--- config.mk ---
export PLATFORM = asap7
export DESIGN_NAME = pfd_digital_flat
export DESIGN_NICKNAME = d
export VERILOG_FILES = /design/src/rtl/pfd_digital_if.sv /design/src/rtl/pfd_digital.sv /design/src/flat_wrapper.sv
export SDC_FILE = /design/constraint.sdc
export NUM_CORES = 1
export LEC_CHECK = 0
export BUFFER_PORTS_ARGS = -buffer_cell BUFx2_ASAP7_75t_R
export CAP_MARGIN = 20
export CORE_AREA = 1 1 8.2 8.4
export CORNER = WC
export CTS_CLUSTER_SIZE = 8
export DETAILED_ROUTE_END_ITERATION = 8
export DIE_AREA = 0 0 9.2 9.4
export PLACE_DENSITY_LB_ADDON = 0.05
export SLEW_MARGIN = 25
export SYNTH_ARGS = -nofsm -noshare
export SYNTH_HDL_FRONTEND = slang
export SYNTH_SLANG_ARGS = --single-unit
--- constraint.sdc ---
# times in ps, capacitances in fF
create_clock -name clk -period 730 [get_ports clk]
set_input_delay 146 -clock clk [delete_from_list [all_inputs] [get_ports clk]]
set_output_delay 146 -clock clk [all_outputs]
set_load 5 [all_outputs]
--- src/rtl/pfd_digital_if.sv ---
// Bundle between the reference/feedback sources, the digital PFD and the loop filter.
// The master drives the sampled clocks; the slave (the PFD) returns UP/DN and the phase-error report.
interface pfd_digital_if #(
  parameter int unsigned CNT_W = 10
);
  logic             ref_in;
  logic             fb_in;
  logic             up;
  logic             dn;
  logic [CNT_W:0]   phase_err;
  logic             err_valid;
  logic             slip;

  modport master (
    output ref_in, fb_in,
    input  up, dn, phase_err, err_valid, slip
  );

  modport slave (
    input  ref_in, fb_in,
    output up, dn, phase_err, err_valid, slip
  );
endinterface

--- src/rtl/pfd_digital.sv ---
// Digital phase-frequency detector: IDLE/UP/DN FSM with a signed phase-error count in clk cycles.
// Optional PFD_SYNC_EN adds a 2-flop synchronizer on ref_in and fb_in ahead of edge detection.
module pfd_digital #(
  parameter int unsigned CNT_W = 10
) (
  input  logic          clk,
  input  logic          rst,
  pfd_digital_if.slave  bus
);

  localparam int unsigned ERR_W = CNT_W + 1;
  localparam logic [CNT_W-1:0] CNT_MAX = '1;

  typedef enum logic [1:0] {
    IDLE = 2'd0,
    UP   = 2'd1,
    DN   = 2'd2
  } state_t;

  state_t             state, state_nxt;
  logic [CNT_W-1:0]   cnt, cnt_nxt, cnt_inc;
  logic [ERR_W-1:0]   err_nxt, err_pos, err_neg;
  logic               err_valid_nxt, slip_nxt;
  logic               ref_s, fb_s;
  logic               ref_q, ref_q2, fb_q, fb_q2;
  logic               ref_rise, fb_rise;

`ifdef PFD_SYNC_EN
  logic [1:0] ref_sync, fb_sync;

  always_ff @(posedge clk) begin
    if (rst) begin
      ref_sync <= '0;
      fb_sync  <= '0;
    end else begin
      ref_sync <= {ref_sync[0], bus.ref_in};
      fb_sync  <= {fb_sync[0], bus.fb_in};
    end
  end

  assign ref_s = ref_sync[1];
  assign fb_s  = fb_sync[1];
`else
  assign ref_s = bus.ref_in;
  assign fb_s  = bus.fb_in;
`endif

  // Rising-edge detection on the (synchronous) input samples
  always_ff @(posedge clk) begin
    if (rst) begin
      ref_q  <= 1'b0;
      ref_q2 <= 1'b0;
      fb_q   <= 1'b0;
      fb_q2  <= 1'b0;
    end else begin
      ref_q  <= ref_s;
      ref_q2 <= ref_q;
      fb_q   <= fb_s;
      fb_q2  <= fb_q;
    end
  end

  assign ref_rise = ref_q & ~ref_q2;
  assign fb_rise  = fb_q & ~fb_q2;

  always_ff @(posedge clk) begin
    if (rst) state <= IDLE;
    else     state <= state_nxt;
  end

  always_comb begin
    state_nxt = state;
    unique case (state)
      IDLE: begin
        if (ref_rise && !fb_rise)      state_nxt = UP;
        else if (fb_rise && !ref_rise) state_nxt = DN;
      end
      UP:      if (fb_rise && !ref_rise) state_nxt = IDLE;
      DN:      if (ref_rise && !fb_rise) state_nxt = IDLE;
      default: state_nxt = IDLE;
    endcase
  end

  assign cnt_inc = (cnt == CNT_MAX) ? cnt : cnt + CNT_W'(1);
  assign err_pos = {1'b0, cnt};
  assign err_neg = (~err_pos) + ERR_W'(1);

  // Counter, error report and slip strobe; a closing edge that coincides with a new lead reloads cnt
  always_comb begin
    cnt_nxt       = cnt;
    err_nxt       = bus.phase_err;
    err_valid_nxt = 1'b0;
    slip_nxt      = 1'b0;
    unique case (state)
      IDLE: begin
        cnt_nxt = '0;
        if (ref_rise && fb_rise) begin
          err_valid_nxt = 1'b1;
          err_nxt       = '0;
        end else if (ref_rise || fb_rise) begin
          cnt_nxt = CNT_W'(1);
        end
      end
      UP: begin
        if (fb_rise) begin
          err_valid_nxt = 1'b1;
          err_nxt       = err_pos;
          cnt_nxt       = ref_rise ? CNT_W'(1) : '0;
        end else begin
          slip_nxt = ref_rise;
          cnt_nxt  = cnt_inc;
        end
      end
      DN: begin
        if (ref_rise) begin
          err_valid_nxt = 1'b1;
          err_nxt       = err_neg;
          cnt_nxt       = fb_rise ? CNT_W'(1) : '0;
        end else begin
          slip_nxt = fb_rise;
          cnt_nxt  = cnt_inc;
        end
      end
      default: cnt_nxt = '0;
    endcase
  end

  always_ff @(posedge clk) begin
    if (rst) begin
      cnt           <= '0;
      bus.phase_err <= '0;
      bus.err_valid <= 1'b0;
      bus.slip      <= 1'b0;
    end else begin
      cnt           <= cnt_nxt;
      bus.phase_err <= err_nxt;
      bus.err_valid <= err_valid_nxt;
      bus.slip      <= slip_nxt;
    end
  end

  assign bus.up = (state == UP);
  assign bus.dn = (state == DN);

endmodule
--- src/flat_wrapper.sv ---
// flat-port wrapper written by rule: the top's interface ports become plain ports
module pfd_digital_flat 
#(
  parameter int unsigned CNT_W = 10
)
  (clk, rst, bus_ref_in, bus_fb_in, bus_up, bus_dn, bus_phase_err, bus_err_valid, bus_slip);
  pfd_digital_if #(.CNT_W(CNT_W)) bus_i ();
  input  logic clk;
  input  logic rst;
  input wire logic [$bits(bus_i.ref_in)-1:0] bus_ref_in;
  input wire logic [$bits(bus_i.fb_in)-1:0] bus_fb_in;
  output wire logic [$bits(bus_i.up)-1:0] bus_up;
  output wire logic [$bits(bus_i.dn)-1:0] bus_dn;
  output wire logic [$bits(bus_i.phase_err)-1:0] bus_phase_err;
  output wire logic [$bits(bus_i.err_valid)-1:0] bus_err_valid;
  output wire logic [$bits(bus_i.slip)-1:0] bus_slip;
  assign bus_i.ref_in = bus_ref_in;
  assign bus_i.fb_in = bus_fb_in;
  assign bus_up = bus_i.up;
  assign bus_dn = bus_i.dn;
  assign bus_phase_err = bus_i.phase_err;
  assign bus_err_valid = bus_i.err_valid;
  assign bus_slip = bus_i.slip;
  pfd_digital #(.CNT_W(CNT_W)) u_core (.clk(clk), .rst(rst), .bus(bus_i));
endmodule
==> metrics, run 1 <==
cells after synthesis=~170; cell family with most CP delay=buffers and inverters; Area contributors post-synth=DFFHQNx1, AND2x2, XNOR2x2; CTS Buffer Depth=2; core region area=52.0 µm²; fmax=roughly 1900 MHz; RSZ-0062 raised after global routing=no; Buf/Inv on CP=2; Initial Util=around 42%; final cell count without fillers=234; setup slack after layout=199 ps; max-cap violation count=0; peak supply drop=459 µV; clock skew=approximately 6.4 ps; Clock Sinks=29; crit-path max cell delay=119 ps; GRT Total Usage=5.50%; Routed M2 length=158 µm; dpl hpwl=273 µm; gpl congestion=between 0.5 and 0.6; Post-CTS Repair Setup Buffers=0; Design Area, Final=about 24 µm²; crit-path cells=INVx1 -> AND2x2 -> BUFx2; number of synthesized register bits=29; total chip power=about 0.073 mW; fraction of layout cells with a size suffix above 1=41.7%; Antenna Nets Post-Route=0; routed wl M4=20 µm; DP Worst Slack=291 ps; PortBufs=18; placed cell area=23.7 µm²; first-pass GRT wire length=599 µm; Hold Crit Endpoint=u_core.bus.phase_err[8]; pwr/cell area=between 3000 and 4000 nW/µm²; DRC viols=0; WP data arrival=just under 400 ps; Synth Warn #=1; critical path peak fanout=11; flop-to-flop setup slack=289 ps; die width=approximately 9 µm; Crit Path Class=flip-flop to primary output; WHS=76.6 ps; diode count=0; Critical R2R Capture=u_core.cnt[9]; area share of the largest cell type after synthesis=38.6%; Relative slew margins=about 58%; initial DRC count=26; Req. time, crit path=just under 600 ps; Synth Net Count=roughly 170; total number of vias=between 1000 and 1500; grt total ovfl=0; Max Slew Vio Count=0; sequential area share after synthesis=around two fifths; min-delay src=u_core.bus.phase_err[8]; static leakage=312 nW; CP endpoint kind=primary output; Final setup violation count=0; vias per cell=5.99; H-tree depth=2; Yosys cell types=30; drt first pass iters=2; number of buffers created by CTS=5; area leader, netlist=DFFHQNx1; crit path launch type=flip-flop; status=complete, no violations; setup tns final=0 ps; R2R cell count=5; die extent in y=about 9.4 µm; Worst Tran Pin Value=135 ps; Synth Area per Inst=0.130 µm²; fin crit period=531 ps; Layout Area Growth over Synthesis=10.7%; Worst-Skew Late Latency=73 ps; Worst Hold Class=flip-flop to flip-flop; DP Cell Count=roughly 230; Final Hold Vio Count=0; Total Nets Final=184; Rows=27; CP max-delay cell=DFFHQNx1; Hold Crit Depth=1; r2r startpoint=u_core.cnt[0]; post-CTS resize count=0; Finished Core Util=46.6%; Hold Buf Count CTS=0; CTS tree=done; Clk pin slew, worst setup/hold paths=42 ps; Tcrit/Tclk final=72.8%; routed wl M3=167 µm; CTS Root Cell=BUFx2; Post-Route WL=358 µm; io pins=19; WL per Instance=1.53 µm; Synth Cell Area=21.9 µm²; die area=86.5 µm²; largest net degree at the start of global routing=14; Fill cells=281; vias in the first global route=1300
state kept, by name (all words and copies together) (netlist names):
name,cells
u_core.cnt,10
u_core.fb_q2,1
u_core.ref_q,1
u_core.bus.phase_err,11
u_core.state,2
u_core.fb_q,1
u_core.ref_q2,1
u_core.bus.err_valid,1
u_core.bus.slip,1
cells in the mapped netlist:
cell	instances
DFFHQNx1	29
INVx1	23
AND2x2	13
NAND2x1	11
BUFx2	10
OA211x2	9
AND3x1	8
OA21x2	8
OAI22x1	7
XNOR2x2	7
AO21x1	6
OR3x1	6
OAI21x1	4
OR2x2	4
NOR2x1	3
OR4x1	3
BUFx6f	2
MAJx2	2
XOR2x2	2
AND2x4	1
AND3x2	1
AND4x1	1
AO221x1	1
AOI211x1	1
AOI21x1	1
AOI22x1	1
BUFx3	1
NOR3x2	1
OA22x2	1
OR5x2	1
worst max-delay path by stage:
stage	to	cells after the start	slack, ps	from
2_1_floorplan	u_core.cnt[9]	5	319	u_core.cnt[1]
3_3_place_gp	bus_up	3	298	u_core.state[0]
3_5_place_dp	bus_up	3	291	u_core.state[0]
4_1_cts	bus_up	3	200	u_core.state[0]
5_1_grt	bus_up	3	181	u_core.state[0]
6_report	bus_up	3	199	u_core.state[0]
power by group:
group	internal (mW)	total [mW]	switching [mW]	leakage, nW
Sequential	0.0382	0.0395	0.00120	74.9
Combinational	0.00648	0.0133	0.00660	230
Clock	0.00842	0.0204	0.0120	7.54
cells in the final DEF, fill, tap and decap left out:
cell type  netlist  routed
OR4x1            3       3
AOI211x1         1       1
BUFx2           10      24
INVx1           23      23
AO221x1          1       1
AND2x4           1       1
AOI21x1          1       1
NOR3x2           1       1
MAJx2            2       2
OR3x1            6       6
AND3x1           8       8
XNOR2x2          7       7
OR2x2            4       4
OAI22x1          7       7
OAI21x1          4       4
NOR2x1           3       3
OA211x2          9       9
XOR2x2           2       2
OA21x2           8       8
AND2x2          13      13
AOI22x1          1       1
AND4x1           1       1
NAND2x1         11      11
AND3x2           1       1
OR5x2            1       1
AO21x1           6       6
BUFx4f           0       1
OA22x2           1       1
DFFHQNx1        29      29
kinds of logic after synthesis:
group	Yosys count	share of synthesized area, %
XOR/XNOR	9	6.59
AO/OA/AOI/OAI	39	21.0
flip-flops	29	38.6
adder cells (fa/ha/maj)	2	1.20
AND/OR/NAND/NOR	53	22.9
buffers and inverters	36	9.65
layout make-up:
| cell class | instances | area [µm²] | share of cell area (%) |
|---|---|---|---|
| well taps | 54 | 1.57 | 6.50 |
| flip-flops and latches | 29 | 8.46 | 34.9 |
| multi-input cells | 103 | 11.3 | 46.8 |
| clock buffers | 7 | 0.554 | 2.29 |
| inverters | 23 | 1.01 | 4.15 |
| repair buffers | 18 | 1.31 | 5.42 |
metal layers:
metal	GRT usage (%)	vias to the layer above	share of wire, %
M6	0	0	0
M7	0	-	0
M5	2.24	0	3.1
M1	-	578	-
M2	12.1	761	44
M4	2.14	13	5.6
M3	10.4	50	47
No activity file was read; power rests on OpenSTA's default activity.
==> inputs of run 2 (changes only) <==
==> constraint.sdc (replaced) <==
# times in ps, capacitances in fF
create_clock -name clk -period 530 [get_ports clk]
set_input_delay 106 -clock clk [delete_from_list [all_inputs] [get_ports clk]]
set_output_delay 106 -clock clk [all_outputs]
set_load 5 [all_outputs]
==> run 2 against run 1 <==
Against the previous run: design area grew 0.60%; first-iteration DRC count grew 31%; utilization grew 0.28 points; critical path depth is the same; setup slack lost 120 ps; sequential cell count is the same; critical endpoint is now bus_dn; critical path type unchanged; cell count grew 0.85%; combinational power grew 38%; highest routed layer unchanged.
==> metrics, run 2 (synthesis results as in run 1) <==
status=complete, no violations; crit path launch type=flip-flop; CTS Root Cell=BUFx2; CTS Buffer Depth=2 (unchanged); vias per cell=6.01 (+0.28%); critical path peak fanout=8 (-3); total chip power=0.100 mW (+37%); routed wl M4=26 µm (+30%); largest net degree at the start of global routing=11 (-3); diode count=0 (unchanged); pwr/cell area=4120 nW/µm² (+36%); total number of vias=1418 (+1.1%); grt total ovfl=0 (unchanged); GRT Total Usage=5.34% (-0.17 points); WP data arrival=345 ps (-40 ps); routed wl M3=159 µm (-4.8%); setup tns final=0 ps (unchanged); Clk pin slew, worst setup/hold paths=40 ps (-2 ps); CTS tree=done; WHS=58.0 ps (-18.6 ps); RSZ-0062 raised after global routing=no; WL per Instance=1.47 µm (-4.2%); Clock Sinks=29 (unchanged); Rows=27 (unchanged); fin crit period=451 ps; commonest non-fill, non-tap cell in the layout=DFFHQNx1; Routed M2 length=148 µm (-6.3%); most frequent cells in the layout=DFFHQNx1, BUFx2, INVx1; CP endpoint kind=primary output; Post-Route WL=346 µm (-3.4%); vias in the first global route=1272 (-2.2%); fraction of layout cells with a size suffix above 1=42.3% (+0.64 points); Worst-Skew Late Latency=72 ps (-2 ps); Max Slew Vio Count=0 (unchanged); die area=86.5 µm² (unchanged); fmax=approximately 2200 MHz; static leakage=315 nW (+0.87%); initial DRC count=34 (+31%); Post-CTS Repair Setup Buffers=0 (unchanged); Relative slew margins=65.0% (+7.1 points); dpl hpwl=271 µm (-1.0%); Antenna Nets Post-Route=0 (unchanged); clock skew=5.71 ps (-0.735 ps); Req. time, crit path=424 ps (-160 ps); max FFs per register=11 (unchanged); drt first pass iters=2 (unchanged); Critical R2R Capture=u_core.cnt[9]; R2R cell count=5 (unchanged); first-pass GRT wire length=579 µm (-3.3%); die extent in y=9.40 µm (unchanged); Top Registers=u_core.bus.phase_err: 11 flops, u_core.cnt: 10 flops, u_core.state: 2 flops; gpl congestion=0.517 (+1.3%); io pins=19 (unchanged); post-CTS resize count=0 (unchanged); core region area=52.0 µm² (unchanged); number of buffers created by CTS=5 (unchanged); Final setup violation count=0 (unchanged); flop-to-flop setup slack=90 ps (-199 ps); DRC viols=0 (unchanged); CP endpoint=bus_dn; peak supply drop=958 µV (+110%); Tcrit/Tclk final=85.2%; Crit Path Class=flip-flop to primary output; die width=9.20 µm (unchanged); Worst Setup SP=u_core.state[1]; Top reg by flops=u_core.bus.phase_err; max-cap violation count=0 (unchanged); r2r startpoint=u_core.cnt[0]; H-tree depth=2 (unchanged); Layout Area Growth over Synthesis=11.3%; Worst Tran Pin Value=112 ps (-22.7 ps); PortBufs=18 (unchanged); Initial Util=42.1% (unchanged); Final Hold Vio Count=0 (unchanged); Worst Hold Class=input port to flip-flop; Total Nets Final=186 (+1.1%); Hold Buf Count CTS=0 (unchanged)
[run 2: worst max-delay path: stages, from the launching register on]
cell	delay [ps]
DFFHQNx1	117
INVx1	47
AND2x2	57
BUFx2	51
[run 2: cell type report]
class / count / area (µm²)
fill: 278 / 27.6
multi-input combinational: 103 / 11.3
sequential: 29 / 8.46
tap: 54 / 1.57
timing repair buffer: 20 / 1.46
inverter: 23 / 1.01
clock buffer: 7 / 0.554
[run 2: how the worst min path moves through the flow]
stage	to	slack (ps)	cells after the start	from
4_1_cts	u_core.fb_q	56	2	bus_fb_in
3_3_place_gp	u_core.bus.phase_err[5]	77	1	u_core.bus.phase_err[5]
6_report	u_core.fb_q	58	2	bus_fb_in
5_1_grt	u_core.ref_q	50	2	bus_ref_in
2_1_floorplan	u_core.bus.phase_err[5]	75	1	u_core.bus.phase_err[5]
3_5_place_dp	u_core.bus.phase_err[3]	78	1	u_core.bus.phase_err[3]
[run 2: power breakdown]
| part | internal [mW] | switching [mW] |
|---|---|---|
| clock | 0.0116 | 0.0160 |
| sequential | 0.0527 | 0.00167 |
| combinational | 0.00906 | 0.00909 |
| total | 0.0733 | 0.0267 |
[run 2: through the flow]
step	instances	setup slack, ps	instance area, µm²	util (%)
after floorplan	168	119	21.9	-
after global placement	229	102	23.8	45.8
after detailed placement	229	97.5	23.8	45.8
after CTS	236	77.2	24.4	46.9
after global routing	236	59.3	24.4	46.9
final	236	78.6	24.4	46.9
[run 2: per-layer routing]
metal	up-vias	track usage, %	share of wire (%)
M4	15	2.24	7.5
M1	582	-	-
M3	66	9.75	46
M6	0	0	0
M2	755	11.9	43
M7	-	0	0
M5	0	2.34	3.5
==> inputs of run 3 (changes only) <==
--- a/config.mk
+++ b/config.mk
@@ -5,13 +5,14 @@
 export SDC_FILE = /design/constraint.sdc
 export NUM_CORES = 1
 export LEC_CHECK = 0
+export ABC_AREA = 1
 export BUFFER_PORTS_ARGS = -buffer_cell BUFx2_ASAP7_75t_R
 export CAP_MARGIN = 20
-export CORE_AREA = 1 1 8.2 8.4
+export CORE_AREA = 1 1 8.6 8.8
 export CORNER = WC
 export CTS_CLUSTER_SIZE = 8
 export DETAILED_ROUTE_END_ITERATION = 8
-export DIE_AREA = 0 0 9.2 9.4
+export DIE_AREA = 0 0 9.6 9.8
 export PLACE_DENSITY_LB_ADDON = 0.05
 export SLEW_MARGIN = 25
 export SYNTH_ARGS = -nofsm -noshare
==> run 3 against run 2 <==
Against the previous run: critical path depth unchanged; via count increased by 8.0%; design area is 12% higher; hold slack improved by 2.0 ps; global-route usage is 0.58 points higher; utilization increased by 0.74 points; register-to-register slack about the same; clock power is 3% higher; clock skew is 0.67 ps higher; critical endpoint is now bus_up.
==> metrics, run 3 <==
largest net degree at the start of global routing=13 (+2); CTS Buffer Depth=2 (unchanged); XOR/XNOR Fraction of Synth Area=1.32% (-5.3 points); fraction of layout cells with a size suffix above 1=28.1% (-14 points); Synth Cell Area=24.4 µm² (+11%); number of buffers created by CTS=5 (unchanged); Initial Util=42.6% (+0.48 points); most frequent cells in the layout=INVx1, DFFHQNx1, AOI21x1, BUFx2, NAND2x1; DP Worst Slack=98.4 ps (+0.815 ps); simple-gate portion of the synthesized area=27.0% (+4.1 points); Layout Area Growth over Synthesis=11.8%; Worst-Skew Late Latency=73 ps (about the same); Clk pin slew, worst setup/hold paths=42 ps (+2 ps); first-pass GRT wire length=695 µm (+20%); setup slack after layout=64.9 ps (-13.7 ps); sequential area share after synthesis=34.7% (-3.9 points); Total Nets Final=224 (+20%); drt first pass iters=2 (unchanged); DP Cell Count=269 (+17%); vias in the first global route=1632 (+28%); max FFs per register=11 (unchanged); H-tree depth=2 (unchanged); Clock Sinks=29 (unchanged); die extent in y=9.80 µm (+4.3%); Design Area, Final=27.2 µm² (+12%); CTS Root Cell=BUFx2; most common cell in the netlist=INVx1; Post-Route WL=415 µm (+20%); Req. time, crit path=424 ps (about the same); M4 GRT Util=2.10% (-0.13 points); WP data arrival=359 ps (+14 ps); Hold Buf Count CTS=0 (unchanged); FFs w/ async S/R, synth=0% (unchanged); final cell count without fillers=277 (+17%); CTS tree=done; crit path launch type=flip-flop; Max Slew Vio Count=0 (unchanged); Area contributors post-synth=DFFHQNx1, AOI21x1, NAND2x1; Synth Warn #=1 (unchanged); Compound-Gate Fraction of Synth Area=26.0% (+4.9 points); dpl hpwl=336 µm (+24%); grt total ovfl=0 (unchanged); core region area=57.2 µm² (+10%); fin crit period=465 ps (+13.7 ps); post-CTS resize count=0 (unchanged); Yosys cell types=27 (-10%); grt peak-use layer=M3; Relative slew margins=63.5% (-1.4 points); Worst Tran Pin Value=117 ps (+4.59 ps); vias per cell=5.53 (-8.0%); adder-cell share of the synthesized area=0% (-1.2 points); Worst Hold Class=input port to flip-flop; Synth Area per Inst=0.122 µm² (-6.5%); Tcrit/Tclk final=87.8% (+2.6 points); die area=94.1 µm² (+8.8%); total number of vias=1531 (+8.0%); setup tns final=0 ps (unchanged); DRC viols=0 (unchanged); PortBufs=18 (unchanged); peak supply drop=796 µV (-17%); RSZ-0062 raised after global routing=no; commonest non-fill, non-tap cell in the layout=INVx1; initial DRC count=22 (-35%); number of synthesized register bits=29 (unchanged); Post-CTS Repair Setup Buffers=0 (unchanged); status=complete, no violations; GRT Total Usage=5.92% (+0.58 points); M3 usage=12.5% (+2.7 points); fmax=2150 MHz (-2.9%); combinational family with the most area after synthesis=simple AND/OR/NAND/NOR gates; Antenna Nets Post-Route=0 (unchanged); diode count=0 (unchanged); area leader, netlist=DFFHQNx1; Top Registers=u_core.bus.phase_err: 11 flops, u_core.cnt: 10 flops, u_core.state: 2 flops; CP endpoint kind=primary output; critical path peak fanout=7 (-1); Rows=28 (+3.7%); Final Hold Vio Count=0 (unchanged); main flop type after synthesis=DFFHQNx1; die width=9.60 µm (+4.3%); synth cell count leaders=INVx1, DFFHQNx1, AOI21x1, NAND2x1, NOR2x1; area share of the largest cell type after synthesis=34.7% (-3.9 points); Synth Net Count=204 (+19%); WL per Instance=1.50 µm (+2.2%); placed cell area=26.7 µm² (+12%); Final setup violation count=0 (unchanged); cells after synthesis=200 (+19%); gpl congestion=0.532 (+2.8%); clock skew=6.38 ps (+0.667 ps); static leakage=348 nW (+11%); pwr/cell area=3700 nW/µm² (-10%); Top reg by flops=u_core.bus.phase_err; grt M2 use=11.8% (-0.022 points); io pins=19 (unchanged); max-cap violation count=0 (unchanged); Crit Path Class=flip-flop to primary output
run 3: metal layers:
metal / share of wire [%] / wire length [µm]
M7: 0 / 0
M6: 0 / 0
M5: 3.4 / 14
M4: 4.1 / 17
M3: 51 / 211
M2: 41 / 171
run 3: kinds of logic (layout without fill, tap and decap cells):
| logic type | count (synthesis) | in the layout |
|---|---|---|
| flip-flops | 29 | 29 |
| AND/OR/NAND/NOR | 68 | 68 |
| XOR/XNOR | 2 | 2 |
| buffers and inverters | 45 | 66 |
| AO/OA/AOI/OAI | 56 | 56 |
run 3: worst paths after layout:
kind | start | to | slack (ps) | cells after the start
setup / recovery | u_core.state[0] | bus_up | 65 | 3
hold / removal | bus_ref_in | u_core.ref_q | 60 | 2
setup reg to reg | u_core.state[0] | u_core.cnt[8] | 91 | 7
hold reg to reg | u_core.bus.phase_err[1] | u_core.bus.phase_err[1] | 82 | 1
run 3: through the flow:
| stage | power [mW] | util, % | hold WS (ps) |
|---|---|---|---|
| final | 0.101 | 47.7 | 60.0 |
| after global routing | 0.104 | 47.7 | 51.9 |
| after CTS | 0.101 | 47.7 | 56.8 |
| after detailed placement | 0.0744 | 46.6 | 81.9 |
| after global placement | 0.0741 | 46.6 | 77.7 |
| after floorplan | 0.0728 | - | 75.4 |
run 3: final cells by class:
class                           count  area (µm²)
Clock buffer                        8       0.583
Fill cell                         312        29.9
Inverter                           39        1.95
Multi-Input combinational cell    126        13.2
Sequential cell                    29        8.46
Tap cell                           56        1.63
Timing Repair Buffer               19        1.39
run 3: worst max-delay path, cell delays in order, from the launching register on:
cell and delay, ps:
DFFHQNx1 128, BUFx2 71, NOR2x2 37, BUFx2 50
run 3: power breakdown:
part / internal [mW] / switching, mW / leakage (nW)
clock: 0.0118 / 0.0167 / 7.54
sequential: 0.0522 / 0.00152 / 74.6
combinational: 0.00645 / 0.0116 / 266
total: 0.0704 / 0.0299 / 348
